==> src/rtl/drum_div_pkg.sv <==
// Shared constants, FSM states and helpers for the DRUM-style approximate divider.
// Imported by the normaliser, the interface and the top.
package drum_div_pkg;

  localparam int W     = 16;
  localparam int K     = 7;
  localparam int F     = 9;
  localparam int ITERS = 16;
  localparam int PW    = 4;

  typedef enum logic [1:0] {
    IDLE,
    NORM,
    DIV,
    DONE
  } state_e;

  // Final right shift applied to the raw quotient.
  // Range is 0..18 because pa and pb are each 0..9.
  function automatic logic [4:0] q_shift(
    input logic [PW-1:0] pa,
    input logic [PW-1:0] pb
  );
    return 5'(F) + {1'b0, pb} - {1'b0, pa};
  endfunction

endpackage

==> src/rtl/drum_div_norm.sv <==
// Leading-one truncation of one operand to K bits plus its shift.
// x: operand in; s: K-bit kept mantissa; p: right shift applied.
module drum_div_norm
  import drum_div_pkg::*;
(
  input  logic [W-1:0]  x,
  output logic [K-1:0]  s,
  output logic [PW-1:0] p
);

  logic [PW-1:0] k;

  always_comb begin
    k = '0;
    for (int i = 0; i < W; i++) begin
      if (x[i]) k = PW'(i);
    end
    s = x[K-1:0];
    p = '0;
    if (k > PW'(K-1)) begin
      // Keep the top K bits and force the LSB to 1
      // to centre the truncation error.
      s = K'(x >> (k - PW'(K-1))) | K'(1);
      p = k - PW'(K-1);
    end
  end

endmodule

==> src/rtl/drum_div7_16_u.sv <==
// Approximate unsigned divider: DRUM-style truncation, then restoring divide.
// Ports: clk, rst_n, in_valid/in_ready/a/b in, out_valid/out_ready/q/div_by_zero out.
module drum_div7_16_u #(
  parameter int W = 16,
  parameter int K = 7,
  parameter int F = 9
) (
  input  logic         clk,
  input  logic         rst_n,
  input  logic         in_valid,
  output logic         in_ready,
  input  logic [W-1:0] a,
  input  logic [W-1:0] b,
  output logic         out_valid,
  input  logic         out_ready,
  output logic [W-1:0] q,
  output logic         div_by_zero
);
  import drum_div_pkg::*;

  state_e        state_q, state_d;
  logic          in_ready_q, in_ready_d;
  logic          out_valid_q, out_valid_d;
  logic [W-1:0]  q_q, q_d;
  logic          dz_q, dz_d;
  logic [W-1:0]  a_q, a_d;
  logic [W-1:0]  b_q, b_d;
  logic [K-1:0]  sb_q, sb_d;
  logic [PW-1:0] pa_q, pa_d;
  logic [PW-1:0] pb_q, pb_d;
  logic [K-1:0]  rem_q, rem_d;
  logic [W-1:0]  n_q, n_d;
  logic [4:0]    cnt_q, cnt_d;

  logic [K-1:0]  sa_n, sb_n;
  logic [PW-1:0] pa_n, pb_n;

  logic [K:0]    rem_sh;
  logic          ge;
  logic [4:0]    sh;
  logic [W-1:0]  q_div;

  drum_div_norm u_norm_a (
    .x (a_q),
    .s (sa_n),
    .p (pa_n)
  );

  drum_div_norm u_norm_b (
    .x (b_q),
    .s (sb_n),
    .p (pb_n)
  );

  // n_q shifts the dividend out of the top while
  // quotient bits shift in at the bottom.
  always_comb begin
    rem_sh = {rem_q, n_q[W-1]};
    ge     = rem_sh >= {1'b0, sb_q};
    sh     = q_shift(pa_q, pb_q);
    q_div  = (sh >= 5'd16) ? '0 : (n_q >> sh);
  end

  always_comb begin
    state_d     = state_q;
    in_ready_d  = in_ready_q;
    out_valid_d = out_valid_q;
    q_d         = q_q;
    dz_d        = dz_q;
    a_d         = a_q;
    b_d         = b_q;
    sb_d        = sb_q;
    pa_d        = pa_q;
    pb_d        = pb_q;
    rem_d       = rem_q;
    n_d         = n_q;
    cnt_d       = cnt_q;
    unique case (state_q)
      IDLE: begin
        in_ready_d = 1'b1;
        if (in_valid && in_ready_q) begin
          a_d        = a;
          b_d        = b;
          cnt_d      = '0;
          in_ready_d = 1'b0;
          state_d    = NORM;
        end
      end
      NORM: begin
        if (b_q == '0) begin
          // Divide-by-zero waits one extra cycle here
          // so it lands two cycles after accept.
          if (cnt_q == '0) begin
            cnt_d = 5'd1;
          end else begin
            q_d         = '1;
            dz_d        = 1'b1;
            out_valid_d = 1'b1;
            state_d     = DONE;
          end
        end else begin
          sb_d    = sb_n;
          pa_d    = pa_n;
          pb_d    = pb_n;
          rem_d   = '0;
          n_d     = {sa_n, {F{1'b0}}};
          cnt_d   = '0;
          state_d = DIV;
        end
      end
      DIV: begin
        if (cnt_q == 5'(ITERS)) begin
          q_d         = q_div;
          dz_d        = 1'b0;
          out_valid_d = 1'b1;
          state_d     = DONE;
        end else begin
          rem_d = ge ? K'(rem_sh - {1'b0, sb_q})
                     : rem_sh[K-1:0];
          n_d   = {n_q[W-2:0], ge};
          cnt_d = cnt_q + 5'd1;
        end
      end
      DONE: begin
        if (out_ready) begin
          out_valid_d = 1'b0;
          in_ready_d  = 1'b1;
          state_d     = IDLE;
        end
      end
      default: begin
        state_d = IDLE;
      end
    endcase
  end

  always_ff @(posedge clk or negedge rst_n) begin
    if (!rst_n) begin
      state_q     <= IDLE;
      in_ready_q  <= 1'b0;
      out_valid_q <= 1'b0;
      q_q         <= '0;
      dz_q        <= 1'b0;
      a_q         <= '0;
      b_q         <= '0;
      sb_q        <= '0;
      pa_q        <= '0;
      pb_q        <= '0;
      rem_q       <= '0;
      n_q         <= '0;
      cnt_q       <= '0;
    end else begin
      state_q     <= state_d;
      in_ready_q  <= in_ready_d;
      out_valid_q <= out_valid_d;
      q_q         <= q_d;
      dz_q        <= dz_d;
      a_q         <= a_d;
      b_q         <= b_d;
      sb_q        <= sb_d;
      pa_q        <= pa_d;
      pb_q        <= pb_d;
      rem_q       <= rem_d;
      n_q         <= n_d;
      cnt_q       <= cnt_d;
    end
  end

  assign in_ready    = in_ready_q;
  assign out_valid   = out_valid_q;
  assign q           = q_q;
  assign div_by_zero = dz_q;

endmodule

==> config.mk <==
export PLATFORM = ihp-sg13g2
export DESIGN_NAME = drum_div7_16_u
export DESIGN_NICKNAME = d
export VERILOG_FILES = /design/src/rtl/drum_div_pkg.sv /design/src/rtl/drum_div_norm.sv /design/src/rtl/drum_div7_16_u.sv
export SDC_FILE = /design/constraint.sdc
export NUM_CORES = 1
export LEC_CHECK = 0
export ABC_AREA = 1
export BUFFER_PORTS_ARGS = -buffer_cell sg13g2_buf_2
export CAP_MARGIN = 5
export CORE_MARGIN = 22
export CORE_UTILIZATION = 55
export CTS_CLUSTER_SIZE = 6
export DETAILED_ROUTE_END_ITERATION = 7
export PLACE_DENSITY = 0.76
export SLEW_MARGIN = 40
export SYNTH_ARGS = -nofsm -noshare
export SYNTH_HDL_FRONTEND = slang
export SYNTH_SLANG_ARGS = --single-unit
==> constraint.sdc <==
create_clock -name clk -period 3.02 [get_ports clk]
set_clock_uncertainty 0.05 [all_clocks]
set_input_delay 0.151 -clock clk [delete_from_list [all_inputs] [get_ports clk]]
set_output_delay 0.151 -clock clk [all_outputs]
set_load 0.05 [all_outputs]
# After elaboration in Yosys (flattened, before gate mapping)

Cells that the tools add are included.

Register bits: 96
Latch bits: 0
Memory bits (writable): 0
Memory bits (read-only): 0
Bits of input ports: 36
Output and inout port bits: 19
Logic and storage cells: 123
Memories: 0

$add $sub $neg: 6
$mul: 0
Divide/modulo/power cells: 0
Magnitude comparators: 4
Equality and inequality tests: 13
Shift operators: 3
Mux-type cells: 67
Bitwise operators: 1
Reductions and logical operators: 16

Operators with widths:

| kind                                                           | number |
|---|---|
| two-way mux 4 bit                                              | 30 |
| two-way mux 16 bit                                             | 6 |
| case mux 16 bit (2 select lines)                               | 2 |
| two-way mux 7 bit                                              | 5 |
| >> shifter 16 x 4 -> 7 bit                                     | 2 |
| two-way mux 5 bit                                              | 4 |
| zero test 16 bit                                               | 1 |
| >> shifter 16 x 5 -> 16 bit                                    | 1 |
| case mux 5 bit (3 select lines)                                | 1 |
| != test 2 bit (second input constant)                          | 7 |
| case mux 7 bit (2 select lines)                                | 1 |
| AND reduction 4 bit                                            | 3 |
| two-way mux 2 bit                                              | 5 |
| two-way mux 1 bit                                              | 9 |
| greater-or-equal comparator 8 x 7 -> 1 bit                     | 1 |
| greater-than comparator 4 x 3 -> 1 bit (second input constant) | 2 |
| case mux 2 bit (4 select lines)                                | 1 |
| subtractor 4 x 3 -> 4 bit (second input constant)              | 2 |
| subtractor 7 bit                                               | 1 |
| != test 3 bit (second input constant)                          | 2 |
| AND reduction 2 bit                                            | 3 |
| nonzero test 3 bit                                             | 2 |
| adder 4 x 4 -> 5 bit (first input constant)                    | 1 |
| adder 5 x 1 -> 5 bit (second input constant)                   | 1 |
| other kinds (14)                                               | 17 |

# Logic depth before layout (Yosys ltp)

Word-level depth: 20
Mapped depth: 23
Depth with buffers taken out: 23

# Cells and area by module

From an unflattened synthesis, not the netlist that was laid out.

Cells, all modules: 882
Area total of the unflattened synthesis: 11,657.0 µm²

By module, submodules not included:

| module         | times used | cells each | area an instance (µm²) | seq. area each (µm²) |
|---|---|---|---|---|
| drum_div7_16_u | 1          | 598        | 9,167.6                | 4,702.9 |
| drum_div_norm  | 2          | 142        | 1,244.7                | 0.0 |

# Worst setup path after synthesis

OpenSTA, ideal clock, no wires.

Path kind: flip-flop to flip-flop
Start: register rem_q[0]
End: register rem_q[3]
Library setup time: 0.126 ns
Arrival time: 1.383 ns
Slack: 1.461 ns
Stages on the path, launching flop included: 19
Path buffers: 2
Period minus slack after synthesis: 1.559 ns
Path through: dfrbpq_1 -> xnor2_1 -> nand2_1 -> o21ai_1 -> nand2_1 -> o21ai_1 -> nand2_1 -> o21ai_1 -> nand2_1 -> o21ai_1 -> nand2_1 -> nand2_1 -> nand2_1 -> nand3_1 -> buf_2 -> buf_4 -> nand2_1 -> o21ai_1 -> o21ai_1

Word-level cells in the longest chain between the ends: 4
Elaborated cells on any way between the ends: 5
Those cells by class: 1 x add/sub; 1 x order compare; 3 x mux

RTL lines:

| element                                                                        | line                                        | text |
|---|---|---|
| start: declaration                                                             | drum_div7_16_u.sv:31                        | `logic [K-1:0] rem_q, rem_d;` |
| start signal: assignment                                                       | drum_div7_16_u.sv:163                       | `rem_q <= rem_d;` |
| subtractor 7 bit or greater-or-equal comparator 8 x 7 -> 1 bit (tied branches) | drum_div7_16_u.sv:118, drum_div7_16_u.sv:59 |  |
| two-way mux 7 bit (*)                                                          | drum_div7_16_u.sv:118                       | `rem_d = ge ? K'(rem_sh - {1'b0, sb_q})` |
| two-way mux 7 bit (*)                                                          | drum_div7_16_u.sv:112                       | `if (cnt_q == 5'(ITERS)) begin` |
| case mux 7 bit (2 select lines) (*)                                            | drum_div7_16_u.sv:78                        | `unique case (state_q)` |

Every way passes the cells marked *; elsewhere a longest branch is shown, timed or not. The select of a mux whose other input is x is not followed.
A chain may end at the register's enable or synchronous reset.

# Final worst setup path

Start: register b_q[14]
End: register q_q[7], in the netlist q[7]

Word-level cells in the longest chain between the ends: 3

RTL lines:

| element                              | line                  | text |
|---|---|---|
| start: declaration                   | drum_div7_16_u.sv:27  | `logic [W-1:0] b_q, b_d;` |
| start signal: assignment             | drum_div7_16_u.sv:145 | `b_q <= '0;` |
| start signal: assignment             | drum_div7_16_u.sv:159 | `b_q <= b_d;` |
| zero test 16 bit                     | drum_div7_16_u.sv:90  | `if (b_q == '0) begin` |
| != test 2 bit (no source line)       | n/a                   |  |
| AND reduction 4 bit (no source line) | n/a                   |  |
| end signal: assignment               | drum_div7_16_u.sv:156 | `q_q <= q_d;` |
| end: declaration                     | drum_div7_16_u.sv:24  | `logic [W-1:0] q_q, q_d;` |

Every way passes these cells.

==> out/metrics.csv <==
stage,metric,value,unit
finish,fin_area,13100,um^2
cts,cts_inserted_buffers,17,
yosys,netlist_top_cells_area,"dfrbpq_1, nand2_1, o21ai_1",
timing,max_slew_margin,87.8,%
finish,nFillCells,1020,
finish,utilization,65.7,%
die,io_pins,55,
run_status,violations,fanout limit,
flow_run,max_cap_viol_count,0,
yosys,synth.net_count,919,
timing,timing.fmax,488,MHz
detailed_routing,vias_per_cell,5.79,
finish,num_antenna_cells,0,
critical_path,worst-endpoint-arrival,2160,ps
global_routing,pin_count_of_the_biggest_net_entering_global_routing,17,
finish,area_growth,16.8,%
global_routing,remaining_global_route_overflow,0,
die,die-width,187,um
yosys,synthesis.instances,883,
critical_path,worst_r2r_path_depth,17,
yosys,ys_seq_elements,96,
timing,drv_fanout,1,
cts,cts_max_path_buffers,2,
placement,place_hpwl,15100,um
detailed_routing,dr.pass1.iters,5,
timing,maxSlewViolCount,0,
cts,clock-sinks,96,
timing,totalNegativeSetupSlack,0,ps
detailed_routing,number_of_drc_markers_after_the_initial_detailed_route_iteration,252,
cts,postCtsResizedCells,0,
yosys,portion_of_synthesized_cell_area_occupied_by_the_leading_cell_type,42.1,%
finish,layout.nets,1047,
finish,final_layout_size_suffix_gt1_share,9.22,%
detailed_routing,ant_nets,0,
detailed_routing,routedWlPerCell,19.8,um
global_routing,first_global_vias,5785,
pwr,worst_ir_drop_vdd,13.1,mV
global_routing,grt_first_pass_wirelength,33700,um
timing,grt_setup_unrepaired,no,
cts,clkTransAtPathRegs,30,ps
pwr,p_leak,505,nW
finish,ff_latch_area,4700,um^2
timing,worst-slew-pin-transition,305,ps
die,placementRows,37,
die,tap_cells,0,
detailed_routing,remaining_drc_errors,0,
min_path,min_delay_path_depth,3,
critical_path,critical_path_required,3140,ps
yosys,synth-seq-area-share,42.1,%
yosys,ys_types,29,
die,fp.coreArea,19900,um^2
cts,insertion_delay_of_the_later_clocked_pin_in_the_worst_skew_pair,300,ps
timing,post-route-period-util,67.9,%
pwr,design_power_total,0.00709,W
cts,root_buffer,buf_8,
timing,timing.final.hold_violations,0,
critical_path,crit_path_max_fanout,8,
timing,timing.hold.ws,22.5,ps
timing,layout_min_cycle_time,2050,ps
detailed_routing,routed_wirelength,20000,um
placement,globalplace.congestion,0.505,
pwr,power_density,543,nW/um^2
placement,numPortBuffers,54,
die,die_h,187,um
min_path,holdCritPathClass,in2reg,
yosys,syn_area_per_cell,12.7,um^2
critical_path,setup_crit_end_kind,flip-flop,
timing,timing.final.setup_violations,0,
yosys,synth_warnings,1,
yosys,mapped_cell_area,11200,um^2
cts,cts_tree,built,
run_status,run_status,"finished, violations left",
cts,cts.htree.levels,4,
die,dieArea,34800,um^2
placement,cell_area_placed,11800,um^2
global_routing,antenna_violations_before_repair,0,
finish,multi_input_comb_area,5570,um^2
critical_path,timing_worst_setup_path_type,reg2reg,
critical_path,crit_path_start_kind,flip-flop,
die,initial_core_util,56.3,%
detailed_routing,num_vias,5838,
global_routing,grt_use_total,8.26,%
yosys,synth_largest_area_cell,dfrbpq_1,
==> Yosys cell counts <==
library cell and number:
nand3_1 55, inv_2 6, buf_8 1, nand2b_1 8, nor3_1 9, o21ai_1 92
a22oi_1 12, inv_4 2, inv_1 98, inv_8 1, nor2_1 108, a21oi_2 2
nand2_1 220, xnor2_1 21, buf_4 3, dfrbpq_1 96, buf_1 23, nor2b_1 5
mux2_1 10, nand4_1 2, a21oi_1 81, nor2_2 7, nand2_2 3, nand3b_1 5
nor3_2 1, nor4_1 1, buf_2 6, a21o_1 3, and2_1 2
==> layout by cell type, fill, tap and decap left out, types with 16 or more instances in the layout <==
cell type	count
buf_16	16
buf_1	56
dlygate4sd3_1	32
nor2_1	108
buf_2	54
nand3_1	55
o21ai_1	92
xnor2_1	21
nand2_1	220
a21oi_1	81
dfrbpq_1	96
inv_1	98
==> where the power goes <==
| part | internal [W] | total (W) | switching, W |
|---|---|---|---|
| clock | 0.000792 | 0.00116 | 0.000371 |
| sequential | 0.00236 | 0.00259 | 0.000226 |
| combinational | 0.00119 | 0.00334 | 0.00215 |
==> cell type report <==
cell class	count	share of cell area, %
clock buffer	17	5.74
sequential	96	36.0
timing repair buffer	142	10.9
inverter	107	4.72
multi-input combinational	647	42.7
==> worst paths after layout <==
| path | slack (ps) | start | end |
|---|---|---|---|
| worst min-delay path | 20 | out_ready | in_ready |
| worst max-delay path | 970 | b_q[14] | q[7] |
| max in group asynchronous | 2180 | rst_n | rem_q[2] |
| worst max register to register | 970 | b_q[14] | q[7] |
| min in group asynchronous | 40 | rst_n | a_q[0] |
| worst min register to register | 250 | q[0] | q[0] |
==> stage by stage <==
stage / instances / setup slack, ps
floorplan: 883 / 1460
global placement: 960 / 1070
detailed placement: 960 / 988
CTS: 1009 / 988
global route: 1009 / 761
finish: 1009 / 971
==> per-layer routing <==
metal	vias to the layer above	part of all wire, %	GRT usage, %	routed length, um
Metal1	3167	-	-	-
Metal5	-	0	0	0
Metal2	2564	53	21.0	10500
Metal3	107	45	12.9	9030
Metal4	0	2.3	0	465
==> logic make-up (layout without fill, tap and decap cells) <==
group / Yosys count / count (layout) / share of synthesized area [%]
AO/OA/AOI/OAI: 190 / 190 / 15.8
XOR/XNOR: 21 / 21 / 2.73
buffers and inverters: 140 / 266 / 8.10
flip-flops: 96 / 96 / 42.1
multiplexers: 10 / 10 / 1.62
AND/OR/NAND/NOR: 426 / 426 / 29.7
==> flip-flops by register name, summed over array words and instances, names as in the netlist <==
name and cells:
cnt_q 5, pb_q 4, out_valid 1, rem_q 7
n_q 16, q 16, in_ready 1, a_q 16
div_by_zero 1, pa_q 4, state_q 2, b_q 16
sb_q 7
==> what timing repair did <==
action | CTS | global route
hold endpoints to repair | 32 | 0
hold buffers | 32 | 0
setup buffers | 0 | 0
==> critical path: stages, from the launching register on <==
cell	delay [ps]
dfrbpq_1	190
nor2_2	90
inv_1	60
nor3_2	90
inv_1	60
nor2_2	70
nand4_1	140
nand2_1	170
inv_2	80
nor2_2	150
inv_4	90
a21oi_2	70
inv_1	50
nor2_2	120
inv_8	50
buf_1	120
buf_1	160
a22oi_1	120
(Power assumes the default switching activity.)
